## src/rtl/prco_mem_arbiter_pkg.sv

```systemverilog
// prco_mem_arbiter_pkg
//   Shared constants for the local-memory arbiter slice:
//   - REG_WIDTH and the data/address width defaults derived from it
//   - FSM state encodings (S_IDLE / S_ACCESS / S_WAIT)
//   - requester index constants used in the req/done vectors
//   - cnt_width(): counter width able to hold a value, minimum 2 bits
package prco_mem_arbiter_pkg;

    localparam int REG_WIDTH  = 16;
    localparam int DEF_DATA_W = REG_WIDTH;
    localparam int DEF_ADDR_W = REG_WIDTH;

    localparam logic [1:0] S_IDLE   = 2'd0;
    localparam logic [1:0] S_ACCESS = 2'd1;
    localparam logic [1:0] S_WAIT   = 2'd2;

    // Bit positions inside the {data, fetch} request/done vectors
    localparam int PORT_F = 0;
    localparam int PORT_D = 1;

    function automatic int cnt_width(input int max_val);
        int w;
        w = $clog2(max_val + 1);
        if (w < 2) w = 2;
        return w;
    endfunction

endpackage

```

## src/rtl/prco_mem_arbiter_pick.sv

```systemverilog
// prco_mem_arb_pick
//   Combinational grant selector for the memory arbiter.
//   Ports:
//     req[1:0]     request vector, index PORT_F = fetch, PORT_D = data
//     done[1:0]    done pulses currently on the outputs, same indexing
//     starve_cnt   consecutive data grants taken while fetch was waiting
//     grant_f      fetch wins this cycle
//     grant_d      data wins this cycle
//   The winner is chosen from the raw requests (data first, unless fetch
//   has been passed over P_STARVE_MAX times). If that winner is the
//   requester whose done pulse is showing, nobody is granted this cycle:
//   its req may simply not have dropped yet, and promoting the other port
//   instead would break the priority order for requesters that keep req
//   high for back-to-back accesses.
module prco_mem_arb_pick
    import prco_mem_arbiter_pkg::*;
#(
    parameter int P_STARVE_MAX = 3,
    parameter int P_CNT_W      = 2
) (
    input  logic [1:0]         req,
    input  logic [1:0]         done,
    input  logic [P_CNT_W-1:0] starve_cnt,
    output logic               grant_f,
    output logic               grant_d
);

    logic force_f;
    logic win_f;
    logic win_d;

    always_comb begin
        force_f = req[PORT_F] && (starve_cnt == P_CNT_W'(P_STARVE_MAX));
        win_f   = req[PORT_F] && (!req[PORT_D] || force_f);
        win_d   = req[PORT_D] && !win_f;
        grant_f = win_f && !done[PORT_F];
        grant_d = win_d && !done[PORT_D];
    end

endmodule

```

## src/rtl/prco_mem_arbiter.sv

```systemverilog
// prco_mem_arbiter
//   Shares the single-port local memory between instruction fetch
//   (read-only) and the data port (loads/stores).
//   Ports:
//     i_clk, i_reset            clock, asynchronous active-high reset
//     i_f_req, i_f_addr         fetch request / address
//     q_f_done, q_f_rdata       fetch done pulse / fetched word
//     i_d_req, i_d_we           data request / 1 = store, 0 = load
//     i_d_addr, i_d_wdata       data address / store data
//     q_d_done, q_d_rdata       data done pulse / load result
//     q_mem_ce, q_mem_we        memory enable / write enable (with ce)
//     q_mem_addr, q_mem_dina    registered memory address / write data
//     i_mem_douta               memory read data
//     q_busy                    high whenever the FSM is not idle
//
//   Handshake: a requester raises req with stable addr/we/wdata and holds
//   it until its done pulse. Fields are sampled only in the cycle the
//   request is granted. Done is a one-cycle pulse seen in the first idle
//   cycle after the access; during that cycle the same requester's req is
//   ignored, so it may drop req one cycle late without a second grant.
//
//   Sequence per access: S_IDLE (grant, register fields) -> S_ACCESS (ce
//   high for one cycle) -> S_WAIT (P_MEM_LATENCY cycles; read data is
//   captured in the last one) -> S_IDLE with done.
module prco_mem_arbiter
    import prco_mem_arbiter_pkg::*;
#(
    parameter int P_ADDR_W       = DEF_ADDR_W,
    parameter int P_DATA_W       = DEF_DATA_W,
    parameter int P_MEM_LATENCY  = 1,
    parameter int P_FETCH_STARVE = 3
) (
    input  logic                i_clk,
    input  logic                i_reset,
    input  logic                i_f_req,
    input  logic [P_ADDR_W-1:0] i_f_addr,
    output logic                q_f_done,
    output logic [P_DATA_W-1:0] q_f_rdata,
    input  logic                i_d_req,
    input  logic                i_d_we,
    input  logic [P_ADDR_W-1:0] i_d_addr,
    input  logic [P_DATA_W-1:0] i_d_wdata,
    output logic                q_d_done,
    output logic [P_DATA_W-1:0] q_d_rdata,
    output logic                q_mem_ce,
    output logic                q_mem_we,
    output logic [P_ADDR_W-1:0] q_mem_addr,
    output logic [P_DATA_W-1:0] q_mem_dina,
    input  logic [P_DATA_W-1:0] i_mem_douta,
    output logic                q_busy
);

    localparam int LAT_W = cnt_width(P_MEM_LATENCY);
    localparam int SW    = cnt_width(P_FETCH_STARVE);

    logic [1:0]       state;
    logic [LAT_W-1:0] lat_cnt;
    logic [SW-1:0]    starve_cnt;
    logic             sel_d;      // current access belongs to the data port
    logic             sel_load;   // current data access is a load
    logic             grant_f;
    logic             grant_d;

    prco_mem_arb_pick #(
        .P_STARVE_MAX (P_FETCH_STARVE),
        .P_CNT_W      (SW)
    ) u_pick (
        .req        ({i_d_req, i_f_req}),
        .done       ({q_d_done, q_f_done}),
        .starve_cnt (starve_cnt),
        .grant_f    (grant_f),
        .grant_d    (grant_d)
    );

    assign q_busy = (state != S_IDLE);

    always_ff @(posedge i_clk or posedge i_reset) begin
        if (i_reset) begin
            state      <= S_IDLE;
            lat_cnt    <= '0;
            starve_cnt <= '0;
            sel_d      <= 1'b0;
            sel_load   <= 1'b0;
            q_f_done   <= 1'b0;
            q_f_rdata  <= '0;
            q_d_done   <= 1'b0;
            q_d_rdata  <= '0;
            q_mem_ce   <= 1'b0;
            q_mem_we   <= 1'b0;
            q_mem_addr <= '0;
            q_mem_dina <= '0;
        end else begin
            // Done flags are pulses: only the S_WAIT exit raises them.
            q_f_done <= 1'b0;
            q_d_done <= 1'b0;

            case (state)
                S_IDLE: begin
                    if (grant_f || grant_d) begin
                        state      <= S_ACCESS;
                        q_mem_ce   <= 1'b1;
                        q_mem_we   <= grant_d && i_d_we;
                        q_mem_addr <= grant_d ? i_d_addr : i_f_addr;
                        sel_d      <= grant_d;
                        sel_load   <= grant_d && !i_d_we;
                        if (grant_d) begin
                            q_mem_dina <= i_d_wdata;
                        end
                    end

                    // Starvation count: data grants taken while fetch waits.
                    if (!i_f_req || grant_f) begin
                        starve_cnt <= '0;
                    end else if (grant_d && (starve_cnt != SW'(P_FETCH_STARVE))) begin
                        starve_cnt <= starve_cnt + SW'(1);
                    end
                end

                S_ACCESS: begin
                    q_mem_ce <= 1'b0;
                    q_mem_we <= 1'b0;
                    lat_cnt  <= LAT_W'(P_MEM_LATENCY);
                    state    <= S_WAIT;
                end

                S_WAIT: begin
                    if (lat_cnt == LAT_W'(1)) begin
                        lat_cnt <= '0;
                        state   <= S_IDLE;
                        if (sel_d) begin
                            q_d_done <= 1'b1;
                            if (sel_load) begin
                                q_d_rdata <= i_mem_douta;
                            end
                        end else begin
                            q_f_done  <= 1'b1;
                            q_f_rdata <= i_mem_douta;
                        end
                    end else begin
                        lat_cnt <= lat_cnt - LAT_W'(1);
                    end
                end

                default: begin
                    state    <= S_IDLE;
                    q_mem_ce <= 1'b0;
                    q_mem_we <= 1'b0;
                end
            endcase
        end
    end

endmodule
```

## config.mk

```make
export PLATFORM = asap7
export DESIGN_NAME = prco_mem_arbiter
export DESIGN_NICKNAME = d
export VERILOG_FILES = /design/src/rtl/prco_mem_arbiter_pkg.sv /design/src/rtl/prco_mem_arbiter_pick.sv /design/src/rtl/prco_mem_arbiter.sv
export SDC_FILE = /design/constraint.sdc
export NUM_CORES = 1
export LEC_CHECK = 0
export BUFFER_PORTS_ARGS = -buffer_cell BUFx2_ASAP7_75t_R
export CORE_MARGIN = 1
export CORE_UTILIZATION = 53
export CORNER = BC
export CTS_BUF_LIST = BUFx4_ASAP7_75t_R
export CTS_CLUSTER_DIAMETER = 8
export CTS_CLUSTER_SIZE = 12
export DETAILED_ROUTE_END_ITERATION = 7
export GPL_ROUTABILITY_DRIVEN = 0
export PLACE_DENSITY = 0.94
export SETUP_SLACK_MARGIN = 15.0
export SKIP_CTS_REPAIR_TIMING = 1
export SYNTH_ARGS = -nofsm -noshare
export SYNTH_HDL_FRONTEND = slang
export SYNTH_SLANG_ARGS = --single-unit
```

## constraint.sdc

```tcl
# times in ps, capacitances in fF
create_clock -name i_clk -period 180 [get_ports i_clk]
set_input_delay 27 -clock i_clk [delete_from_list [all_inputs] [get_ports i_clk]]
set_output_delay 27 -clock i_clk [all_outputs]
set_load 2 [all_outputs]
```

# [After elaboration in Yosys (flattened, before gate mapping)]
# Cells that the tools add are included.
[totals] romBits=0 mem_bits_rw=0 n_memories=0 output_inout_bits=69 word_cells=70 reg_bits=76 input_bits=69 latch_bits=0
[classes] shift=0 reduce_logical=28 n_mux=18 bitwise=2 n_eq_ne=7 n_addsub=2 div_mod_pow=0 multipliers=0 n_lt_le_gt_ge=0
[ops] cell="2-to-1 mux 16 bit" count=1
[ops] cell="2-to-1 mux 2 bit" count=5
[ops] cell="logical AND 1 bit" count=8
[ops] cell="2-to-1 mux 1 bit" count=8
[ops] cell="AND reduction 2 bit" count=4
[ops] cell="zero test 1 bit" count=6
[ops] cell="!= test 2 bit, second input constant" count=3
[ops] cell="case mux 2 bit (3 select lines)" count=1
[ops] cell="AND reduction 3 bit" count=2
[ops] cell="nonzero test 2 bit" count=3
[ops] cell="== test 2 x 1 -> 1 bit, second input constant" count=2
[ops] cell="== test 2 bit, second input constant" count=2
[ops] cell="case mux 1 bit (2 select lines)" count=2
[ops] cell="case mux 2 bit (2 select lines)" count=1
[ops] cell="AND reduction 4 bit" count=1
[ops] cell="logical OR 1 bit" count=3
[ops] cell="adder 2 x 1 -> 2 bit, second input constant" count=1
[ops] cell="zero test 2 bit" count=1
[ops] cell="NOT 1 bit" count=2
[ops] cell="subtractor 2 x 1 -> 2 bit, second input constant" count=1

# [Longest topological paths before layout]
# Gate-level depths: netlist of the first run.
[logic_depth] depth_word=10 ltp_mapped=6

# [By module]
# A second synthesis of the first run with hierarchy kept.
[unflattened] hier_cells=372 hier_area_um2=53.246
[modules_own_cells] module="prco_mem_arbiter" area_per_inst_um2=52.721 seq_area_each_um2=28.810 instances=1 cells_per_inst=367
[modules_own_cells] module="prco_mem_arb_pick" area_per_inst_um2=0.525 seq_area_each_um2=0.000 instances=1 cells_per_inst=5

# [Worst setup path after synthesis of the first run]
# Ideal clock, no wire load.
[synth_path] path_kind="register to register" from="register state[0]" to="register q_mem_addr[0]" t_arrival_ps=159.5 path_buffers=2 period_less_slack_ps=174.1 t_required_ps=165.3 stages_incl_launch_ff=7 slack_ps=5.9 setup_time_ps=14.7 cell_sequence="DFFASRHQNx1 BUFx6f AND4x1 OAI21x1 NAND2x2 BUFx12f OA21x2"
[synth_between] elab_chain_cells=2
[synth_lines] item="start, declared" line_no="prco_mem_arbiter.sv:56" rtl="logic [1:0] state;"
[synth_lines] item="start signal, assigned" line_no="prco_mem_arbiter.sv:79" rtl="state <= S_IDLE;"
[synth_lines] item="start signal, assigned" line_no="prco_mem_arbiter.sv:100" rtl="state <= S_ACCESS;"
[synth_lines] item="start signal, assigned" line_no="prco_mem_arbiter.sv:123" rtl="state <= S_WAIT;"
[synth_lines] item="zero test 2 bit" line_no="prco_mem_arbiter.sv:97" rtl="case (state)"
[synth_lines] item="AND reduction 2 bit (no line)"
[synth_lines] item="end signal, assigned" line_no="prco_mem_arbiter.sv:103" rtl="q_mem_addr <= grant_d ? i_d_addr : i_f_addr;"
[synth_lines] item="end, declared" line_no="prco_mem_arbiter.sv:47" rtl="output logic [P_ADDR_W-1:0] q_mem_addr,"
# No other way between the ends.
# A chain may end at the register's enable or synchronous reset.

# [Worst setup path after layout of the first run]
[layout_path] from="register state[1]" to="register q_mem_addr[7]"
# Same word-level chain as after synthesis.

==> results of run 1 <==
==> sequential cells by signal, indices dropped and copies added, names as in the netlist <==
signal	cells
lat_cnt	2
q_d_done	1
q_d_rdata	16
q_f_done	1
q_f_rdata	16
q_mem_addr	16
q_mem_ce	1
q_mem_dina	16
q_mem_we	1
sel_d	1
sel_load	1
starve_cnt	2
state	2
==> path summary, 6_finish.rpt <==
check / start / endpoint / slack (ps)
setup / recovery: state[1] / q_mem_addr[7] / -1
hold / removal: i_d_wdata[14] / q_mem_dina[14] / 3
setup reg to reg: state[1] / q_mem_addr[7] / -1
hold reg to reg: q_mem_ce / q_mem_ce / 48
max in group asynchronous: i_reset / q_mem_addr[6] / 122
min in group asynchronous: i_reset / q_f_rdata[10] / 3
==> layout make-up <==
class | count | area share (%)
sequential | 76 | 41.2
multi-input combinational | 168 | 25.1
timing repair buffer | 167 | 18.8
inverter | 79 | 5.05
tie | 76 | 4.76
tap | 72 | 3.01
clock buffer | 9 | 1.31
clock inverter | 5 | 0.522
timing repair inverter | 2 | 0.188
==> power breakdown <==
group	internal, W	switching (W)
Sequential	0.00112	0.000120
Combinational	0.000923	0.000861
Clock	0.000133	0.000220
Total	0.00218	0.00120
==> cells by family (layout without fill, tap and decap cells) <==
kind of cell / Yosys count / in the layout / share of synthesized area, %
AOI/OAI and AO/OA: 96 / 96 / 20.8
DFF: 76 / 76 / 56.3
and+or+nand+nor: 68 / 71 / 12.3
other: 1 / 76 / 0.0855
buffers and inverters: 95 / 262 / 10.2
xor gates and xnor gates: 1 / 1 / 0.314
==> stage by stage <==
stage / cells / area (µm²) / setup WS, ps / hold slack [ps]
6_report: 654 / 69.9 / -1.41 / 3.06
5_1_grt: 654 / 69.9 / -6.28 / 1.58
4_1_cts: 632 / 67.4 / -7.65 / -13.3
3_5_place_dp: 618 / 66.2 / 5.54 / 36.3
3_3_place_gp: 618 / 66.2 / 8.06 / 36.4
2_1_floorplan: 412 / 54.6 / 5.86 / 21.4
==> worst max-delay path, stage by stage, from the launching register on <==
cell	delay (ps)
DFFASRHQNx1	53
BUFx3	20
AND4x1	16
NAND2x2	23
BUFx6f	20
OA22x2	18
OA21x2	15
==> per-layer routing <==
layer / vias to the layer above / track usage (%) / routed length [µm]
M7: - / 0 / 0
M6: 0 / 0 / 0
M5: 2 / 6.30 / 118
M4: 111 / 3.31 / 166
M3: 370 / 20.4 / 606
M2: 2139 / 20.1 / 365
M1: 1486 / - / -
==> layout by cell type, fill, tap and decap left out, types with 9 or more instances in the layout <==
cell | Yosys | layout
BUFx2 | 4 | 139
BUFx3 | 7 | 18
BUFx4 | 0 | 9
BUFx6f | 3 | 10
DFFASRHQNx1 | 76 | 76
INVx1 | 78 | 76
OA21x2 | 65 | 65
OA22x2 | 17 | 17
OR2x2 | 34 | 34
OR3x1 | 17 | 17
TIEHIx1 | 1 | 76
==> results.py, run 1 <==
metrics = {
    "status": {
        "outcome": "complete, but fails checks",
        "failed_checks": "negative setup slack",
    },
    "global_route": {
        "grt_pass1_vias": 3861,
        "grt_first_pass_wirelength_um": 1790,
        "grt.overflow.total": 0,
        "grt_start_max_net_pins": 77,
        "grt_util_all_layers_pct": 10.1,
    },
    "pwr": {
        "pwr_density_cell_mw_per_mm2": 48400,
        "ir_drop_uv": 15300,
        "power_leakage_nw": 35.2,
        "design_power_total_w": 0.00338,
    },
    "timing": {
        "min_period_over_period_pct": 101,
        "hold_violations": 0,
        "period_needed_ps": 181,
        "worst_clock_skew_ps": 2.77,
        "achievable-frequency_ghz": 5.51,
        "worst_slew_pin_slew_ps": 153,
        "fin_ws_ps": -1.41,
        "tns_ps": -12.5,
        "maxSlewViolCount": 0,
        "final-setup-viol-count": 17,
        "slew_headroom_pct": 52.2,
        "unrepaired_setup_endpoints_after_global_routing": "true",
    },
    "floorplan": {
        "ioPinCount": 138,
        "placement_rows": 36,
        "start_util_pct": 53.8,
        "die_area_um2": 140,
        "die-width_um": 11.8,
        "floorplan.core_area_um2": 95.0,
        "die_height_um": 11.8,
    },
    "routing": {
        "drt-wirelength-per-cell_um": 1.92,
        "initialDrtViolationCount": 87,
        "dr.pass1.iters": 4,
        "finalWirelength_um": 1260,
        "remaining_drc_errors": 0,
        "post_drt_via_cell_ratio": 6.28,
        "num_vias": 4108,
        "remaining_antenna_violation_count": 0,
    },
    "yosys": {
        "yosys.area.top_type": "DFFASRHQNx1",
        "synth.cells.most_frequent": "78 x INVx1, 76 x DFFASRHQNx1, 65 x OA21x2",
        "ys_ff_latch": 76,
        "post-synth-top-count-cell": "INVx1",
        "synth.top_cell.area_share_pct": 56.3,
        "portion_of_the_post_synthesis_area_used_by_sequential_elements_pct": 56.3,
        "async_reset_ff_share_pct": 100,
        "yosys-top-cells-area": "DFFASRHQNx1 56%, OA21x2 13%, INVx1 6.7%, OR2x2 5.8%, OA22x2 4.8%",
        "post_synth_num_cell_types": 27,
        "syn-mean-instance-area_um2": 0.152,
        "netlist_area_um2": 51.1,
        "post_synthesis_cells": 337,
        "yosysWarnings": 1,
        "yosys_most_used_dff": "DFFASRHQNx1",
    },
    "clock_network": {
        "cts_tree": "done",
        "h-tree-depth": 3,
        "numClockSinks": 76,
        "clk_transition_reported_paths_ps": 18,
        "cts.root.buffer_cell": "BUFx4",
        "cts_buffers": 9,
        "clock_tree.buffer_depth": 2,
        "clkLatencyLatePin_ps": 46,
    },
    "final_layout": {
        "area_added_between_synthesis_and_finish_pct": 36.6,
        "fillCellCount": 466,
        "layout.nets": 648,
        "drive_above_1_share_pct": 54.1,
        "regArea_um2": 28.8,
        "multi_input_combinational_cell_area_um2": 17.5,
        "final_core_util_pct": 73.5,
        "insertedDiodeCount": 0,
    },
    "setup_path": {
        "critPathLaunchType": "flip-flop",
        "critPathRequiredTime_ps": 213,
        "worstRegToRegCells": 6,
        "type_of_the_worst_setup_path": "flip-flop to flip-flop",
        "cp-end-kind": "flip-flop",
        "arrival_time_at_the_worst_endpoint_ps": 214,
        "crit_path_max_fanout": 8,
    },
    "worst_hold_path": {
        "min_path_cells": 3,
        "holdCritPathClass": "input port to flip-flop",
    },
    "place": {
        "dp_hpwl_um": 869,
        "port_buffers": 137,
    },
    "flow_run": {
        "timing.max_cap.violations": 0,
    },
}
Note: power is estimated with default switching activity, not from simulation.
==> inputs of run 2 (changes only) <==
CORE_UTILIZATION = 39   (was 53)
PLACE_DENSITY = 0.75   (was 0.94)
RECOVER_POWER = 25   (was not set)
==> run 2 against run 1 <==
- the flow still finishes with violations (negative setup slack)
- sequential share of layout area fell by 1.2 points
- total power rose by 2.7%
- first-iteration DRC count fell by 33%
- fmax fell by 1.3%
- non-clock buffer count rose by 16
- largest power group unchanged
==> results.py, run 2 (synthesis results as in run 1) <==
metrics = {
    "routing": {
        "m2Wirelength_um": 435,
        "dr.pass1.iters": 4,
        "finalWirelength_um": 1250,
        "num_vias": 4161,
        "post_drt_via_cell_ratio": 6.08,
        "remaining_drc_errors": 0,
        "remaining_antenna_violation_count": 0,
        "initialDrtViolationCount": 58,
        "detailroute.wirelength.m3_um": 578,
        "m4WireLength_um": 184,
        "drt-wirelength-per-cell_um": 1.82,
    },
    "clock_network": {
        "cts_tree": "done",
        "clock_tree.buffer_depth": 2,
        "numClockSinks": 76,
        "clk_transition_reported_paths_ps": 19,
        "h-tree-depth": 3,
        "clkLatencyLatePin_ps": 47,
        "cts.root.buffer_cell": "BUFx4",
        "cts_buffers": 9,
    },
    "setup_path": {
        "critical_path.max_stage_delay_ps": 53,
        "crit_path_max_fanout": 5,
        "critPathRequiredTime_ps": 153,
        "cp-end-kind": "primary output",
        "critical_path.slowest_cell": "DFFASRHQNx1",
        "cell_chain_of_the_critical_path": "BUFx3 > AND2x4 > INVx3 > BUFx6f",
        "type_of_the_worst_setup_path": "flip-flop to primary output",
        "arrival_time_at_the_worst_endpoint_ps": 157,
        "critPathLaunchType": "flip-flop",
        "cp_top_family": "flip-flops",
        "wp_buf_inv": 3,
    },
    "final_layout": {
        "regArea_um2": 28.8,
        "area_added_between_synthesis_and_finish_pct": 40.7,
        "fillCellCount": 674,
        "multi_input_combinational_cell_area_um2": 17.7,
        "mostFrequentLayoutCells": "147 x BUFx2, 76 x DFFASRHQNx1, 76 x TIEHIx1, 74 x INVx1, 65 x OA21x2",
        "drive_above_1_share_pct": 55.8,
        "layout.nets": 665,
        "insertedDiodeCount": 0,
        "final_common_cell": "BUFx2",
    },
    "floorplan": {
        "floorplan.core_area_um2": 129,
        "die_height_um": 13.5,
        "die_area_um2": 181,
        "placement_rows": 42,
        "start_util_pct": 39.6,
        "ioPinCount": 138,
        "die-width_um": 13.5,
    },
    "timing": {
        "maxSlewViolCount": 0,
        "hold_violations": 0,
        "achievable-frequency_ghz": 5.44,
        "final-setup-viol-count": 29,
        "unrepaired_setup_endpoints_after_global_routing": "true",
        "slew_headroom_pct": 60.5,
        "worst_clock_skew_ps": 3.24,
        "worst_slew_pin_slew_ps": 126,
        "period_needed_ps": 184,
        "tns_ps": -48.0,
        "min_period_over_period_pct": 102,
        "timing.hold.ws_ps": 2.77,
        "fin_ws_ps": -3.85,
    },
    "global_route": {
        "grt_start_max_net_pins": 25,
        "grt_pass1_vias": 3880,
        "grt_first_pass_wirelength_um": 1810,
        "grt_util_all_layers_pct": 7.85,
        "grt.overflow.total": 0,
    },
    "place": {
        "placement.setup.worst_slack_ps": 6.32,
        "dp_hpwl_um": 884,
        "port_buffers": 137,
    },
    "pwr": {
        "pwr_density_cell_mw_per_mm2": 48300,
        "design_power_total_w": 0.00347,
        "ir_drop_uv": 10500,
        "power_leakage_nw": 36.7,
    },
    "worst_hold_path": {
        "holdCritPathClass": "input port to flip-flop",
    },
    "status": {
        "failed_checks": "negative setup slack",
        "outcome": "complete, but fails checks",
    },
    "flow_run": {
        "timing.max_cap.violations": 0,
    },
}
-- run 2: cell types whose count changed in the layout (fill, tap and decap cells not counted), sizes merged --
cell and change:
BUF +16, NAND2 +1, INV +1
-- run 2: path summary, 6_finish.rpt --
path / slack, ps / startpoint / cells after the start / to
hold / removal: 3 / i_d_wdata[14] / 3 / q_mem_dina[14]
setup reg to reg: -4 / state[1] / 5 / q_f_rdata[4]
hold reg to reg: 48 / q_mem_ce / 2 / q_mem_ce
max in group asynchronous: 77 / i_reset / 4 / q_f_rdata[7]
min in group asynchronous: 20 / i_reset / 3 / q_f_done
setup / recovery: -4 / state[0] / 4 / q_busy
-- run 2: tightest hold or removal path, stage by stage --
cell	delay [ps]
BUFx2	10
OR2x2	15
OA21x2	11
-- run 2: through the flow --
stage | util (%) | area (µm²) | std cells
floorplan | - | 54.6 | 412
global placement | 51.8 | 67.0 | 636
detailed placement | 51.8 | 67.0 | 636
CTS | 52.9 | 68.4 | 651
global route | 55.7 | 72.0 | 684
finish | 55.7 | 72.0 | 684
-- run 2: cell type report --
| cell class | count | area share [%] |
|---|---|---|
| flip-flops and latches | 76 | 40.0 |
| multi-input cells | 169 | 24.6 |
| repair buffers | 183 | 20.2 |
| inverters | 79 | 4.98 |
| tie cells | 76 | 4.62 |
| well taps | 84 | 3.40 |
| clock buffers | 9 | 1.28 |
| clock inverters | 6 | 0.689 |
| repair inverters | 2 | 0.182 |
-- run 2: layer usage --
layer / vias up / share of wire (%) / global-route usage [%]
M3: 329 / 46 / 14.4
M6: 0 / 0 / 0
M4: 64 / 15 / 5.13
M1: 1522 / - / -
M2: 2246 / 35 / 16.7
M5: 0 / 3.9 / 2.74
M7: - / 0 / 0
-- run 2: power breakdown --
| part | switching, W | internal, W |
|---|---|---|
| clock | 0.000239 | 0.000140 |
| combinational | 0.000872 | 0.000979 |
| sequential | 0.000121 | 0.00112 |
| total | 0.00123 | 0.00224 |
